### config.mk
export PLATFORM = ihp-sg13g2
export DESIGN_NAME = alu_issue_ctrl
export DESIGN_NICKNAME = d
export VERILOG_FILES = /design/src/rtl/alu_issue_ctrl.sv
export SDC_FILE = /design/constraint.sdc
export NUM_CORES = 1
export LEC_CHECK = 0
export BUFFER_PORTS_ARGS = -buffer_cell sg13g2_buf_4
export CORE_MARGIN = 20
export CORE_UTILIZATION = 57
export CTS_CLUSTER_SIZE = 4
export DETAILED_ROUTE_END_ITERATION = 7
export PLACE_DENSITY = 0.82
export SKIP_CTS_REPAIR_TIMING = 1
export SYNTH_ARGS = -nofsm -noshare
export SYNTH_HDL_FRONTEND = slang
export SYNTH_SLANG_ARGS = --single-unit
### constraint.sdc
create_clock -name clk -period 1.3 [get_ports clk]
set_input_delay 0.065 -clock clk [delete_from_list [all_inputs] [get_ports clk]]
set_output_delay 0.065 -clock clk [all_outputs]
set_load 0.01 [all_outputs]
### src/rtl/alu_issue_ctrl.sv
// Issue controller for the 8-bit combinational ALU: accepts register-to-register
// instructions, sequences the ALU through setup/execute/writeback, owns the register file.
module alu_issue_ctrl #(
    parameter int DATA_W = 8,
    parameter int NREG   = 4
) (
    input  logic              clk,
    input  logic              rst_n,
    input  logic              in_valid,
    output logic              in_ready,
    input  logic [8:0]        in_instr,
    input  logic [DATA_W-1:0] in_imm,
    output logic              alu_sel,
    output logic [2:0]        alu_order,
    output logic [DATA_W-1:0] reg_1,
    output logic [DATA_W-1:0] reg_2,
    input  logic [DATA_W-1:0] alu_out,
    output logic              done,
    output logic [1:0]        done_rd,
    output logic [DATA_W-1:0] done_data,
    output logic              zero,
    output logic              err,
    input  logic [1:0]        dbg_addr,
    output logic [DATA_W-1:0] dbg_data
);

    localparam logic [2:0] OP_LDI = 3'b110;
    localparam logic [2:0] OP_ILL = 3'b111;

    typedef enum logic [1:0] {IDLE, SETUP, EXEC, WB} state_t;

    state_t            state_q, state_d;
    logic [DATA_W-1:0] rf_q [NREG];
    logic [1:0]        rd_q;
    logic              ldi_q;
    logic [2:0]        order_q;
    logic [DATA_W-1:0] opa_q, opb_q;
    logic              done_q, zero_q, err_q;
    logic [1:0]        done_rd_q;
    logic [DATA_W-1:0] done_data_q;

    logic [2:0] op;
    logic [1:0] rd, rs1, rs2;
    logic       accept;

    assign op  = in_instr[8:6];
    assign rd  = in_instr[5:4];
    assign rs1 = in_instr[3:2];
    assign rs2 = in_instr[1:0];

    assign in_ready = (state_q == IDLE) && rst_n;
    assign accept   = in_valid && in_ready;

    always_ff @(posedge clk or negedge rst_n) begin
        if (!rst_n) begin
            state_q <= IDLE;
        end else begin
            state_q <= state_d;
        end
    end

    always_comb begin
        state_d = state_q;
        case (state_q)
            IDLE: begin
                if (in_valid) begin
                    if (op == OP_LDI) begin
                        state_d = WB;
                    end else if (op != OP_ILL) begin
                        state_d = SETUP;
                    end
                end
            end
            SETUP:   state_d = EXEC;
            EXEC:    state_d = WB;
            WB:      state_d = IDLE;
            default: state_d = IDLE;
        endcase
    end

    // Operands are captured at acceptance and the ALU result is captured on the
    // EXEC->WB edge, so the write and the done pulse both land in WB.
    always_ff @(posedge clk or negedge rst_n) begin
        if (!rst_n) begin
            for (int i = 0; i < NREG; i++) begin
                rf_q[i] <= '0;
            end
            rd_q        <= '0;
            ldi_q       <= 1'b0;
            order_q     <= '0;
            opa_q       <= '0;
            opb_q       <= '0;
            done_q      <= 1'b0;
            done_rd_q   <= '0;
            done_data_q <= '0;
            zero_q      <= 1'b0;
            err_q       <= 1'b0;
        end else begin
            done_q <= 1'b0;
            err_q  <= 1'b0;
            if (accept) begin
                case (op)
                    OP_LDI: begin
                        rf_q[rd]    <= in_imm;
                        ldi_q       <= 1'b1;
                        done_q      <= 1'b1;
                        done_rd_q   <= rd;
                        done_data_q <= in_imm;
                        zero_q      <= (in_imm == '0);
                    end
                    OP_ILL: begin
                        err_q <= 1'b1;
                    end
                    default: begin
                        ldi_q   <= 1'b0;
                        rd_q    <= rd;
                        order_q <= op;
                        opa_q   <= rf_q[rs1];
                        opb_q   <= rf_q[rs2];
                    end
                endcase
            end
            if (state_q == EXEC) begin
                rf_q[rd_q]  <= alu_out;
                done_q      <= 1'b1;
                done_rd_q   <= rd_q;
                done_data_q <= alu_out;
                zero_q      <= (alu_out == '0);
            end
        end
    end

    assign alu_sel   = (state_q == EXEC) || ((state_q == WB) && !ldi_q);
    assign alu_order = order_q;
    assign reg_1     = opa_q;
    assign reg_2     = opb_q;
    assign done      = done_q;
    assign done_rd   = done_rd_q;
    assign done_data = done_data_q;
    assign zero      = zero_q;
    assign err       = err_q;
    assign dbg_data  = rf_q[dbg_addr];

endmodule

### ihp-sg13g2_excerpts/config.mk
# Excerpt of ihp-sg13g2/config.mk
# A value set with ?= is a default, which the design's own settings replace.
export DONT_USE_CELLS += \
sg13g2_lgcp_1 \
sg13g2_sighold \
sg13g2_slgcp_1 \
sg13g2_dfrbp_2
export MIN_ROUTING_LAYER    ?= Metal2
export MAX_ROUTING_LAYER    ?= Metal5
### ihp-sg13g2_excerpts/tech.lef
# Excerpt of ihp-sg13g2/lef/sg13g2_tech.lef
LAYER Metal1
  TYPE ROUTING ;
  DIRECTION HORIZONTAL ;
  PITCH 0.42 ;
  WIDTH 0.16 ;
END Metal1
LAYER Metal2
  TYPE ROUTING ;
  DIRECTION VERTICAL ;
  PITCH 0.48 ;
  WIDTH 0.20 ;
END Metal2
LAYER Metal3
  TYPE ROUTING ;
  DIRECTION HORIZONTAL ;
  PITCH 0.42 ;
  WIDTH 0.20 ;
END Metal3
LAYER Metal4
  TYPE ROUTING ;
  DIRECTION VERTICAL ;
  PITCH 0.48 ;
  WIDTH 0.20 ;
END Metal4
LAYER Metal5
  TYPE ROUTING ;
  DIRECTION HORIZONTAL ;
  PITCH 0.42 ;
  WIDTH 0.20 ;
END Metal5
# Excerpt of ihp-sg13g2/lef/sg13g2_stdcell.lef
SITE CoreSite
  CLASS CORE ;
  SIZE 0.48 BY 3.78 ;
END CoreSite
### ihp-sg13g2_excerpts/setRC.tcl
# Excerpt of ihp-sg13g2/setRC.tcl
# kohm/um and pF/um, for estimates until the routed wires are extracted.
set_layer_rc -layer Metal2 -resistance 2.53519E-03 -capacitance 1.69121E-04
set_layer_rc -layer Metal3 -resistance 1.54329E-03 -capacitance 1.82832E-04
set_layer_rc -layer Metal4 -resistance 6.31424E-04 -capacitance 1.66454E-04
set_layer_rc -layer Metal5 -resistance 6.84051E-04 -capacitance 8.57431E-05
set_wire_rc -signal -resistance 2.07259E-03 -capacitance 1.73072E-04
set_wire_rc -clock -resistance 2.48603E-03 -capacitance 1.44812E-04
### ihp-sg13g2_excerpts/cells.lib
/* Parts of the Liberty data used for synthesis and timing (excerpt, values as in the source).
   Cells: for some kinds of gate, the type with the most total area after synthesis of run 1. It
   also covers part of the worst setup path after synthesis of run 1. Some of that path's arcs have
   their delay table, with only the index points near the path's slews and loads. Where several
   tables fit an arc's edges, the slowest sets its delay; tables that set no delay on this path are
   left out. Further tables are examples, with their first few index points only. Other cells,
   attributes and tables are omitted. */
/* ihp-sg13g2/lib/sg13g2_stdcell_typ_1p20V_25C.lib */
library (sg13g2_stdcell_typ_1p20V_25C) {
  delay_model : table_lookup;
  capacitive_load_unit (1,pf);
  leakage_power_unit : "1pW";
  time_unit : "1ns";
  voltage_unit : "1V";
  nom_temperature : 25;
  nom_voltage : 1.2;
  operating_conditions (sg13g2_stdcell_typ_1p20V_25C) {
    process : 1;
    temperature : 25;
    voltage : 1.2;
  }
  lu_table_template (TIMING_DELAY_7x7ds1) {
    variable_1 : input_net_transition;
    variable_2 : total_output_net_capacitance;
  }
  power_lut_template (passive_POWER_7x1ds1) {
    variable_1 : input_transition_time;
  }
  cell (sg13g2_buf_4) {
    area : 14.5152;
    pin (X) {
      direction : "output";
      function : "A";
      timing () {
        related_pin : "A";
        timing_sense : positive_unate;
        timing_type : combinational;
        cell_fall (TIMING_DELAY_7x7ds1) {
          index_1 ("0.0186, 0.0966, 0.174");
          index_2 ("0.001, 0.0936, 0.156");
          values ( \
            "0.0624446, 0.126646, 0.162059", \
            "0.0998451, 0.165055, 0.200625", \
            "0.124525, 0.191821, 0.227359" \
          );
        }
      }
    }
    pin (A) {
      direction : "input";
      capacitance : 0.00370215;
      rise_capacitance : 0.0038592;
      fall_capacitance : 0.00354511;
    }
  }
  cell (sg13g2_dfrbpq_1) {
    area : 48.9888;
    cell_leakage_power : 510.516;
    pin (Q) {
      direction : "output";
      function : "IQ";
      timing () {
        related_pin : "CLK";
        timing_sense : non_unate;
        timing_type : rising_edge;
        cell_fall (TIMING_DELAY_7x7ds1) {
          index_1 ("0.0186, 0.0966, 0.174");
          index_2 ("0.001, 0.0234");
          values ( \
            "0.154285, 0.209118", \
            "0.191894, 0.246853", \
            "0.217177, 0.272107" \
          );
        }
      }
    }
    pin (CLK) {
      direction : "input";
      capacitance : 0.00276968;
      rise_capacitance : 0.00296935;
      fall_capacitance : 0.00253673;
      internal_power () {
        rise_power (passive_POWER_7x1ds1) {
          index_1 ("0.0186, 0.0966, 0.174");
          values ( \
            "0.0110468, 0.0106605, 0.0106869" \
          );
        }
      }
    }
    pin (D) {
      direction : "input";
      capacitance : 0.00141962;
      rise_capacitance : 0.00140953;
      fall_capacitance : 0.00142972;
    }
    pin (RESET_B) {
      direction : "input";
      capacitance : 0.00508666;
      rise_capacitance : 0.00509659;
      fall_capacitance : 0.00507838;
    }
    ff (IQ,IQN) {
      clear : "RESET_B'";
      clocked_on : "CLK";
      next_state : "D";
    }
  }
  cell (sg13g2_mux2_1) {
    area : 18.144;
    cell_leakage_power : 246.339;
    pin (X) {
      direction : "output";
      function : "(!S*A0)+(S*A1)";
      timing () {
        related_pin : "S";
        timing_sense : negative_unate;
        timing_type : combinational;
        when : "(A0 * !A1)";
        cell_fall (TIMING_DELAY_7x7ds1) {
          index_1 ("0.0186, 0.0966");
          index_2 ("0.001, 0.0234");
          values ( \
            "0.138607, 0.204684", \
            "0.171992, 0.237997" \
          );
        }
      }
    }
    pin (A0) {
      direction : "input";
      capacitance : 0.00278055;
      rise_capacitance : 0.00282301;
      fall_capacitance : 0.00273808;
    }
    pin (A1) {
      direction : "input";
      capacitance : 0.00288461;
      rise_capacitance : 0.0029269;
      fall_capacitance : 0.00284232;
    }
    pin (S) {
      direction : "input";
      capacitance : 0.00505031;
      rise_capacitance : 0.00509659;
      fall_capacitance : 0.00500403;
    }
  }
  cell (sg13g2_nand3_1) {
    area : 9.072;
    cell_leakage_power : 87.1848;
    pin (Y) {
      direction : "output";
      function : "!(A*B*C)";
    }
    pin (A) {
      direction : "input";
      capacitance : 0.00287977;
      rise_capacitance : 0.00291574;
      fall_capacitance : 0.0028438;
    }
    pin (B) {
      direction : "input";
      capacitance : 0.00300949;
      rise_capacitance : 0.00311491;
      fall_capacitance : 0.00290407;
    }
    pin (C) {
      direction : "input";
      capacitance : 0.00297917;
      rise_capacitance : 0.00310025;
      fall_capacitance : 0.00285809;
    }
  }
  cell (sg13g2_nor3_2) {
    area : 16.3296;
    pin (Y) {
      direction : "output";
      function : "!(A+B+C)";
      timing () {
        related_pin : "C";
        timing_sense : negative_unate;
        timing_type : combinational;
        cell_rise (TIMING_DELAY_7x7ds1) {
          index_1 ("0.0186, 0.0966, 0.174");
          index_2 ("0.001, 0.0468, 0.078");
          values ( \
            "0.0462979, 0.253526, 0.390759", \
            "0.0695274, 0.282839, 0.420789", \
            "0.0837911, 0.313448, 0.451341" \
          );
        }
      }
    }
    pin (A) {
      direction : "input";
      capacitance : 0.00575969;
      rise_capacitance : 0.00569391;
      fall_capacitance : 0.00582547;
    }
    pin (B) {
      direction : "input";
      capacitance : 0.0057518;
      rise_capacitance : 0.00575015;
      fall_capacitance : 0.00575344;
    }
    pin (C) {
      direction : "input";
      capacitance : 0.00557185;
      rise_capacitance : 0.00574315;
      fall_capacitance : 0.00540054;
    }
  }
  cell (sg13g2_or2_1) {
    area : 9.072;
    pin (X) {
      direction : "output";
      function : "(A+B)";
      timing () {
        related_pin : "A";
        timing_sense : positive_unate;
        timing_type : combinational;
        cell_fall (TIMING_DELAY_7x7ds1) {
          index_1 ("0.0186, 0.0966");
          index_2 ("0.001, 0.0234, 0.039");
          values ( \
            "0.0927283, 0.157376, 0.193404", \
            "0.122088, 0.187558, 0.223618" \
          );
        }
      }
    }
    pin (A) {
      direction : "input";
      capacitance : 0.00246875;
      rise_capacitance : 0.0024593;
      fall_capacitance : 0.00247819;
    }
    pin (B) {
      direction : "input";
      capacitance : 0.00229712;
      rise_capacitance : 0.00234896;
      fall_capacitance : 0.00224527;
    }
  }
}
; Use of the excerpt's cells after synthesis of run 1
[synth_cell_usage]
columns = cell_type, n, total_area_um2
row1 = dfrbpq_1, 69, 3380.2
row2 = mux2_1, 53, 961.6
row3 = nand3_1, 28, 254.0
row4 = buf_4, 6, 87.1
row5 = nor3_2, 2, 32.7
row6 = or2_1, 3, 27.2
row7 = types not in the excerpt (20), 159, 2257.1
row8 = total, 320, 7000.0

; Worst setup path after synthesis of run 1, arc by arc
; No wires, ideal clock.
[synth_launch]
path_type = register to register
launch_clock_arrival_ns = 0.0000
[synth_arcs]
columns = cell_type, arc, edges, in_slew_ns, load_cap_pF, cell_delay_ns
row1 = dfrbpq_1, CLK -> Q, rise -> fall, 0.0000, 0.0084, 0.1635
row2 = buf_8, A -> X, fall -> fall, 0.0358, 0.0191, 0.0776
row3 = or2_1, A -> X, fall -> fall, 0.0234, 0.0036, 0.1019
row4 = buf_4, A -> X, fall -> fall, 0.0303, 0.0278, 0.0867
row5 = or3_1, A -> X, fall -> fall, 0.0362, 0.0036, 0.1476
row6 = buf_4, A -> X, fall -> fall, 0.0369, 0.0187, 0.0835
row7 = nor3_2, C -> Y, fall -> rise, 0.0298, 0.0087, 0.0847
row8 = buf_8, A -> X, rise -> rise, 0.0969, 0.0408, 0.1096
row9 = mux2_1, S -> X, rise -> fall, 0.0368, 0.0014, 0.1477
[synth_capture]
arrival_ns = 1.0027
required_time_ns = 1.1783
path_slack_ns = 0.1756

==> metrics.csv, run 1 <==
metric;value;unit
routability cong.;0.504;
Peak VDD IR;0.00985;V
Seq pwr share;0.529;
Top Usage Layer GRT;Metal2;
most common flop cell mapped by yosys;dfrbpq_1;
setup TNS;0;ps
Synth top area share;0.483;
Critical-path top delay cell;dlygate4sd3_1;
largest net degree at the start of global routing;17;
Tmin final;1290;ps
yosys synthesis warning count;1;
Clock Root Buffer;buf_4;
Tot Pwr;9.14;mW
Worst R2R End;reg_1[0];
Clk pwr share;0.172;
setup slack, reg-to-reg;40;ps
Clock Skews;4.18;ps
Max Slew Vio Count;0;
drt wl/cell;31.9;µm
sw frac;0.240;
cell area after synthesis;0.00700;mm²
DRT Metal2 WL;7700;µm
# diodes;0;
Initial Utilization;0.599;
CTS H-tree depth;4;
Arrival @ worst endpoint;1510;ps
startpoint types;input pin;
critical path, cell by cell;dlygate4sd3_1 -> buf_4 -> nand3b_1 -> or3_1 -> nor3_2 -> buf_2 -> mux2_1;
setup ws final;9.31;ps
share of post-route cells with drive strength above 1;0.222;
final hold violation count;0;
power density over the cells;1030;mW/mm²
# rows;28;
Die Wd;151;µm
number of global-route vias before repair;2923;
Hold EP;reg_2[4];
Core Area;0.0117;mm²
final wirelength;14500;µm
first-pass GRT wire length;20700;µm
Req. time, crit path;1520;ps
clock latency at the later pin of the worst-skew pair;340;ps
pre-CTS WS;88.7;ps
CP Max Fanout;8;
vias;3067;
Metal2 Use GR;0.220;
worst r2r src;state_q[0];
worst hold path depth;3;
worst-case clock buffer depth;2;
achievable frequency;775;MHz
final number of setup-violating endpoints;0;
Syn Inst Count;320;
final core occ;0.759;
Internal;6.94;mW
Rel. slew slack;0.895;
worst path bufs/invs;3;
#FFs+latches synth;69;
status;finished with violations;
drc violations;0;
IO Port Bufs;71;
Hold WC Path Type;input pin to flop;
part of the power in combinational logic;0.300;
failing checks;max-fanout violations;
Synth cell types;26;
Die ar.;0.0227;mm²
ANT nets after route;0;
worst slew pin tran;263;ps
hpwl dp;10800;µm
IO Pins;72;
largest delay contributor family on the critical path;buffers and inverters;
initial antenna violation count;0;
Sinks on Clock Net;69;
period utilization;0.993;
post-synth top area cell;dfrbpq_1;
Clock Pin Slew Worst Setup and Hold Paths;30;ps
crit-path max cell delay;360;ps
grt Metal4 use;0.000825;
Metal4 Wirelength;614;µm
Avg Vias per Cell;6.76;
critical path endpoint category;flop;
P_sw;2.19;mW
CP Class;input pin to flop;
die height;151;µm
routed wl Metal3;6180;µm
Final Non-Filler Cells;454;
CTS Buf Count;17;
hold path start;in_instr[1];
worst r2r path cells;6;
P&R area growth vs syn;26.7;%
Max Cap Violations;0;
GR Overflow Total;0;
Metal3 track demand over resource;0.127;
Static Leakage;259;nW
Seq/Total Area, Yosys;0.483;
Synth area leaders;dfrbpq_1, mux2_1, mux4_1, nand3_1, a221oi_1;
initial DRC count;198;
commonest non-fill, non-tap cells in the layout;buf_4, dfrbpq_1, mux2_1;
Syn Nets;350;
DRT Pass-1 Iters;6;
Tapcells;0;
TritonCTS clock tree;built;
nets;475;
pins over their fanout limit;1;
Mean Syn Cell Area;21.9;µm²
total track usage;0.0841;
most common cell after layout, fill and taps aside;buf_4;
placed instance count;402;
==> registers in the layout (all words and copies together) (netlist names) <==
signal,count
reg_2,8
reg_1,8
rf_q,32
done,1
ldi_q,1
rd_q,2
state_q,2
alu_order,3
err,1
done_data,8
zero,1
done_rd,2
==> routing by layer <==
layer,up-vias,share of wire
Metal4,0,0.042
Metal3,105,0.43
Metal5,-,0
Metal2,1420,0.53
Metal1,1542,-
==> cell type report <==
cell class / count / area, µm²
fillers: 444 / 2820
flip-flops and latches: 69 / 3380
repair buffers: 136 / 1750
clock buffers: 17 / 392
clock inverters: 11 / 59.9
multi-input cells: 205 / 3200
inverters: 16 / 87.1
==> synth_stat cells, types with 3 or more instances <==
cell      number
and3_1        14
a21oi_1       24
dfrbpq_1      69
buf_8          4
mux2_1        53
buf_2          6
or2_1          3
inv_1         16
a221oi_1      16
nand2_1       16
mux4_1        24
buf_1         14
nor2_1         8
nand3_1       28
buf_4          6
nor4_1         4
==> power by group through the flow <==
stage	Sequential (mW)	Clock (mW)	Combinational, mW
floorplan	4.74	0	1.58
finish	4.83	1.57	2.74
global route	4.92	1.67	2.96
global placement	4.80	0	2.61
CTS	4.84	1.58	2.71
detailed placement	4.87	0	2.68
==> worst min-delay path: stages <==
cell	delay [ps]
buf_4	90
mux4_1	100
mux2_1	80
==> how the worst max path moves through the flow <==
stage	start	endpoint	slack, ps	depth (start not counted)
floorplan	state_q[0]	rf_q[16]	180	8
global placement	state_q[0]	rf_q[17]	140	5
detailed placement	state_q[0]	rf_q[16]	90	5
CTS	state_q[0]	rf_q[16]	80	5
global route	state_q[0]	rf_q[19]	-20	5
finish	in_instr[8]	rf_q[16]	9	7
==> cell families after synthesis <==
family / synth area share
buffers and inverters: 0.0607
and+or+nand+nor: 0.121
muxes: 0.268
AOI/OAI and AO/OA: 0.0677
DFF: 0.483
==> through the flow <==
step	hold slack [ps]	instance area, µm²
6_report	60.9	8870
5_1_grt	45.4	8870
4_1_cts	-93.2	8470
3_5_place_dp	265	8020
3_3_place_gp	263	8020
2_1_floorplan	162	7000
No activity file was read; power rests on OpenSTA's default activity.
==> run 2: changes to the inputs <==
--- a/config.mk
+++ b/config.mk
@@ -7,10 +7,9 @@
 export LEC_CHECK = 0
 export BUFFER_PORTS_ARGS = -buffer_cell sg13g2_buf_4
 export CORE_MARGIN = 20
-export CORE_UTILIZATION = 57
+export CORE_UTILIZATION = 43
 export CTS_CLUSTER_SIZE = 4
 export DETAILED_ROUTE_END_ITERATION = 7
-export PLACE_DENSITY = 0.82
 export SKIP_CTS_REPAIR_TIMING = 1
 export SYNTH_ARGS = -nofsm -noshare
 export SYNTH_HDL_FRONTEND = slang
==> run 2 against run 1 <==
  * The run still ends with max-fanout violations unresolved
  * Count of clock-buffer cells in the layout unchanged
  * Combinational power about the same
  * Clock skew up 0.95 ps
  * Total power down 0.52%
  * Critical path depth up 1
  * Highest routed layer unchanged
==> metrics.csv, run 2 (synthesis results as in run 1) <==
metric;value;unit;change
drc violations;0;;unchanged
pins over their fanout limit;1;;unchanged
largest net degree at the start of global routing;17;;unchanged
share of post-route cells with drive strength above 1;0.228;;+0.00541
hpwl dp;11300;µm;+4.4%
period utilization;0.955;;-0.0374
initial DRC count;131;;-34%
IO Port Bufs;71;;unchanged
final hold violation count;0;;unchanged
Max Slew Vio Count;0;;unchanged
clock latency at the later pin of the worst-skew pair;340;ps;about the same
vias;2925;;-4.6%
# diodes;0;;unchanged
Critical-path top delay cell;dlygate4sd3_1;;
setup TNS;0;ps;unchanged
Rel. slew slack;0.905;;+0.0102
failing checks;max-fanout violations;;
nets;473;;-0.42%
Min Hold Slack;23.8;ps;-37.1 ps
critical path, cell by cell;dlygate4sd3_1 -> buf_4 -> nand3b_1 -> nor3_1 -> buf_2 -> buf_1 -> a221oi_1 -> a21oi_1;;
CTS Buf Count;17;;unchanged
CTS H-tree depth;4;;unchanged
drt wl/cell;32.9;µm;+3.2%
IO Pins;72;;unchanged
CP Max Fanout;8;;unchanged
Metal4 Wirelength;299;µm;-51%
first-pass GRT wire length;22500;µm;+8.4%
DRT Pass-1 Iters;4;;-2
routability cong.;0.507;;+0.67%
Reg with most FFs;rf_q;;
startpoint types;input pin;;
Die Wd;168;µm;+11%
crit-path max cell delay;350;ps;about the same
Sinks on Clock Net;69;;unchanged
placed instance count;401;;-0.25%
final wirelength;14900;µm;+2.7%
Clock Pin Slew Worst Setup and Hold Paths;30;ps;about the same
P&R area growth vs syn;26.5;%;
Static Leakage;515;nW;+99%
most common cell after layout, fill and taps aside;buf_4;;
power density over the cells;1030;mW/mm²;-0.35%
worst slew pin tran;238;ps;-25.5 ps
Peak VDD IR;0.0191;V;+94%
number of global-route vias before repair;3014;;+3.1%
Arrival @ worst endpoint;1440;ps;-70 ps
commonest non-fill, non-tap cells in the layout;buf_4, dfrbpq_1, mux2_1;;
Finished Cell Area;0.00885;mm²;-0.16%
Initial Utilization;0.441;;-0.158
Clock Skews;5.14;ps;+0.953 ps
Largest register FFs;32;;unchanged
Avg Vias per Cell;6.47;;-4.2%
critical path endpoint category;flop;;
die height;168;µm;+11%
DR top layer;Metal4;;
Placed Area;0.00802;mm²;about the same
GR Overflow Total;0;;unchanged
TritonCTS clock tree;built;;
Max Cap Violations;0;;unchanged
status;finished with violations;;
Die ar.;0.0281;mm²;+23%
CP Class;input pin to flop;;
total track usage;0.0733;;-0.0108
Core Area;0.0159;mm²;+36%
Hold WC Path Type;input pin to flop;;
# rows;33;;+18%
routed wl Metal3;7020;µm;+14%
final number of setup-violating endpoints;0;;unchanged
Clock Root Buffer;buf_4;;
ANT nets after route;0;;unchanged
worst-case clock buffer depth;2;;unchanged
Req. time, crit path;1500;ps;-20 ps
Tapcells;0;;unchanged
DRT Metal2 WL;7570;µm;-1.7%
achievable frequency;805;MHz;+3.9%
Final Non-Filler Cells;452;;-0.44%
Tmin final;1240;ps;-48.7 ps
fillcell total;808;;+82%
unrepaired setup endpoints after global routing;no;;
initial antenna violation count;0;;unchanged
run 2: cell count changes in the layout (fill, tap and decap cells not counted), sizes merged:
| cell | before | now |
|---|---|---|
| buf | 129 | 128 |
| dlygate4sd3 | 24 | 23 |
run 2: metal layers:
layer,global-route usage,vias to the layer above
Metal5,0,-
Metal4,0.00146,0
Metal3,0.123,56
Metal2,0.175,1340
Metal1,-,1529
run 2: final timing paths:
| kind | to | depth (start not counted) | slack, ps | startpoint |
|---|---|---|---|---|
| setup / recovery | rf_q[2] | 8 | 60 | in_instr[7] |
| hold / removal | state_q[0] | 4 | 20 | in_instr[6] |
| setup reg to reg | rf_q[2] | 6 | 70 | state_q[1] |
| hold reg to reg | alu_order[2] | 2 | 290 | alu_order[2] |
| max in group asynchronous | alu_order[2] | 4 | 620 | rst_n |
| min in group asynchronous | reg_2[2] | 2 | 150 | rst_n |
run 2: stage by stage:
| stage | power (mW) | util | setup WS, ps |
|---|---|---|---|
| floorplan | 6.32 | - | 176 |
| global placement | 7.48 | 0.506 | 139 |
| detailed placement | 7.54 | 0.506 | 115 |
| CTS | 9.13 | 0.534 | 86.7 |
| global route | 9.54 | 0.558 | 1.30 |
| finish | 9.09 | 0.558 | 58.0 |
run 2: power by group:
| group | internal, mW | switching, mW | total, mW |
|---|---|---|---|
| clock | 0.953 | 0.620 | 1.57 |
| combinational | 1.73 | 1.01 | 2.73 |
| sequential | 4.27 | 0.508 | 4.78 |
| total | 6.95 | 2.14 | 9.09 |
run 2: area by class of cell:
cell class,instances,area (µm²),share of cell area
Clock buffer,17,392,0.0443
Clock inverter,11,59.9,0.00676
Inverter,16,87.1,0.00984
Multi-Input combinational cell,205,3200,0.361
Sequential cell,69,3380,0.382
Timing Repair Buffer,134,1740,0.197
run 2: worst max-delay path, delay by kind of cell:
family | cells | cell delay, ps
and+or+nand+nor | 2 | 360
buffers and inverters | 4 | 780
AOI/OAI and AO/OA | 2 | 220
==> run 3: changes to the inputs <==
--- a/config.mk
+++ b/config.mk
@@ -7,9 +7,10 @@
 export LEC_CHECK = 0
 export BUFFER_PORTS_ARGS = -buffer_cell sg13g2_buf_4
 export CORE_MARGIN = 20
-export CORE_UTILIZATION = 43
+export CORE_UTILIZATION = 53
 export CTS_CLUSTER_SIZE = 4
 export DETAILED_ROUTE_END_ITERATION = 7
+export PLACE_DENSITY = 0.77
 export SKIP_CTS_REPAIR_TIMING = 1
 export SYNTH_ARGS = -nofsm -noshare
 export SYNTH_HDL_FRONTEND = slang
==> run 3 against run 2 <==
  * The flow still finishes with violations (max-fanout violations)
  * Highest routed layer is now Metal5
  * Sequential share of layout area rose by 0.14 points
  * Clock skew barely moved
  * Critical path type unchanged
  * Combinational power fell by 2%
  * Critical endpoint is now zero
  * Die area fell by 15%
  * Sequential power barely moved
  * Count of clock-buffer cells in the layout did not move
  * Routed wire length fell by 9.4%
==> metrics.csv, run 3 (synthesis results as in run 1) <==
metric;value;unit;change
Clock Pin Slew Worst Setup and Hold Paths;30;ps;about the same
Most common cell on crit path;nand3_1;;
Clock Skews;5.36;ps;+0.218 ps
Req. time, crit path;1500;ps;about the same
startpoint types;input pin;;
Tot Pwr;9.03;mW;-0.63%
Static Leakage;310;nW;-40%
Largest register FFs;32;;unchanged
setup TNS;0;ps;unchanged
hpwl dp;10500;µm;-7.2%
routability cong.;0.503;;-0.79%
worst path bufs/invs;4;;unchanged
CTS H-tree depth;4;;unchanged
Tmin final;1210;ps;-33.2 ps
commonest non-fill, non-tap cells in the layout;buf_4, dfrbpq_1, mux2_1;;
drt wl/cell;30.0;µm;-8.8%
TritonCTS clock tree;built;;
nets;470;;-0.63%
Arrival @ worst endpoint;1410;ps;-30 ps
Min Hold Slack;66.7;ps;+42.9 ps
power density over the cells;1020;mW/mm²;-0.26%
critical path, cell by cell;dlygate4sd3_1 -> buf_4 -> nand3b_1 -> or3_1 -> buf_1 -> buf_2 -> nand3_1 -> nand3_1;;
Avg Vias per Cell;6.49;;+0.32%
clock latency at the later pin of the worst-skew pair;330;ps;about the same
IO Pins;72;;unchanged
pins over their fanout limit;1;;unchanged
initial DRC count;182;;+39%
Die ar.;0.0240;mm²;-15%
total track usage;0.0755;;+0.00221
CP Max Fanout;8;;unchanged
worst-case clock buffer depth;2;;unchanged
P&R area growth vs syn;26.0;%;
period utilization;0.930;;-0.0255
CTS Buf Count;17;;unchanged
Max Cap Violations;0;;unchanged
Hold WC Path Type;input pin to flop;;
# rows;29;;-12%
achievable frequency;827;MHz;+2.7%
CP Class;input pin to flop;;
Die Wd;155;µm;-7.6%
vias;2915;;-0.34%
status;finished with violations;;
share of post-route cells with drive strength above 1;0.229;;+0.00152
failing checks;max-fanout violations;;
Clock Root Buffer;buf_4;;
largest delay contributor family on the critical path;buffers and inverters;;
largest net degree at the start of global routing;17;;unchanged
initial antenna violation count;0;;unchanged
fillcell total;544;;-33%
Reg with most FFs;rf_q;;
Initial Utilization;0.557;;+0.115
ANT nets after route;0;;unchanged
Tapcells;0;;unchanged
most common cell after layout, fill and taps aside;buf_4;;
Sinks on Clock Net;69;;unchanged
worst slew pin tran;248;ps;+10.2 ps
Critical-path top delay cell;dlygate4sd3_1;;
final number of setup-violating endpoints;0;;unchanged
crit-path max cell delay;360;ps;about the same
GR Overflow Total;0;;unchanged
drc violations;0;;unchanged
IO Port Bufs;71;;unchanged
final hold violation count;0;;unchanged
Max Slew Vio Count;0;;unchanged
die height;155;µm;-7.6%
Core Area;0.0126;mm²;-21%
DRT Pass-1 Iters;4;;unchanged
# diodes;0;;unchanged
Rel. slew slack;0.901;;-0.00408
number of global-route vias before repair;2847;;-5.5%
first-pass GRT wire length;20000;µm;-11%
critical path endpoint category;flop;;
Peak VDD IR;0.0116;V;-40%
final wirelength;13500;µm;-9.4%
## run 3: cell count changes in the layout (fill, tap and decap cells not counted)
cell | previous run | this run
buf_2 | 7 | 9
dlygate4sd3_1 | 23 | 24
buf_1 | 30 | 26
buf_8 | 17 | 16
buf_4 | 74 | 73
## run 3: layer usage
metal,GRT usage,wire length (µm),up-vias
Metal5,0,36,-
Metal1,-,-,1527
Metal4,0,551,3
Metal2,0.192,6980,1299
Metal3,0.119,5920,86
## run 3: final timing paths
check / start / slack, ps / to / cells after the start
worst min-delay path: in_instr[3] / 70 / reg_1[7] / 3
worst max-delay path: in_instr[6] / 90 / zero / 8
max in group asynchronous: rst_n / 240 / rf_q[4] / 5
worst max register to register: state_q[0] / 110 / reg_2[1] / 5
min in group asynchronous: rst_n / 310 / alu_order[2] / 2
worst min register to register: alu_order[1] / 290 / alu_order[1] / 2
## run 3: cell type report
cell class                      count  area (µm²)  share of cell area
Clock buffer                       17         392              0.0444
Clock inverter                     11        59.9             0.00679
Inverter                           16        87.1             0.00987
Multi-Input combinational cell    205        3200               0.362
Sequential cell                    69        3380               0.383
Timing Repair Buffer              131        1710               0.194
## run 3: tightest hold or removal path, delay by kind of cell
family | cells | cell delay (ps)
buf+inv | 1 | 90
mux | 2 | 180
## run 3: power breakdown
group,switching (mW),internal [mW]
Combinational,0.977,1.70
Clock,0.595,0.952
Sequential,0.530,4.28
Total,2.10,6.93
## run 3: per-stage QoR
step                utilization  worst slack (ps)  cell area (µm²)  instances
floorplan                     -               176             7000        320
CTS                       0.670              92.1             8420        425
global placement          0.634               134             7970        397
global route              0.701             -1.59             8820        449
detailed placement        0.634               111             7970        397
finish                    0.701              91.2             8820        449
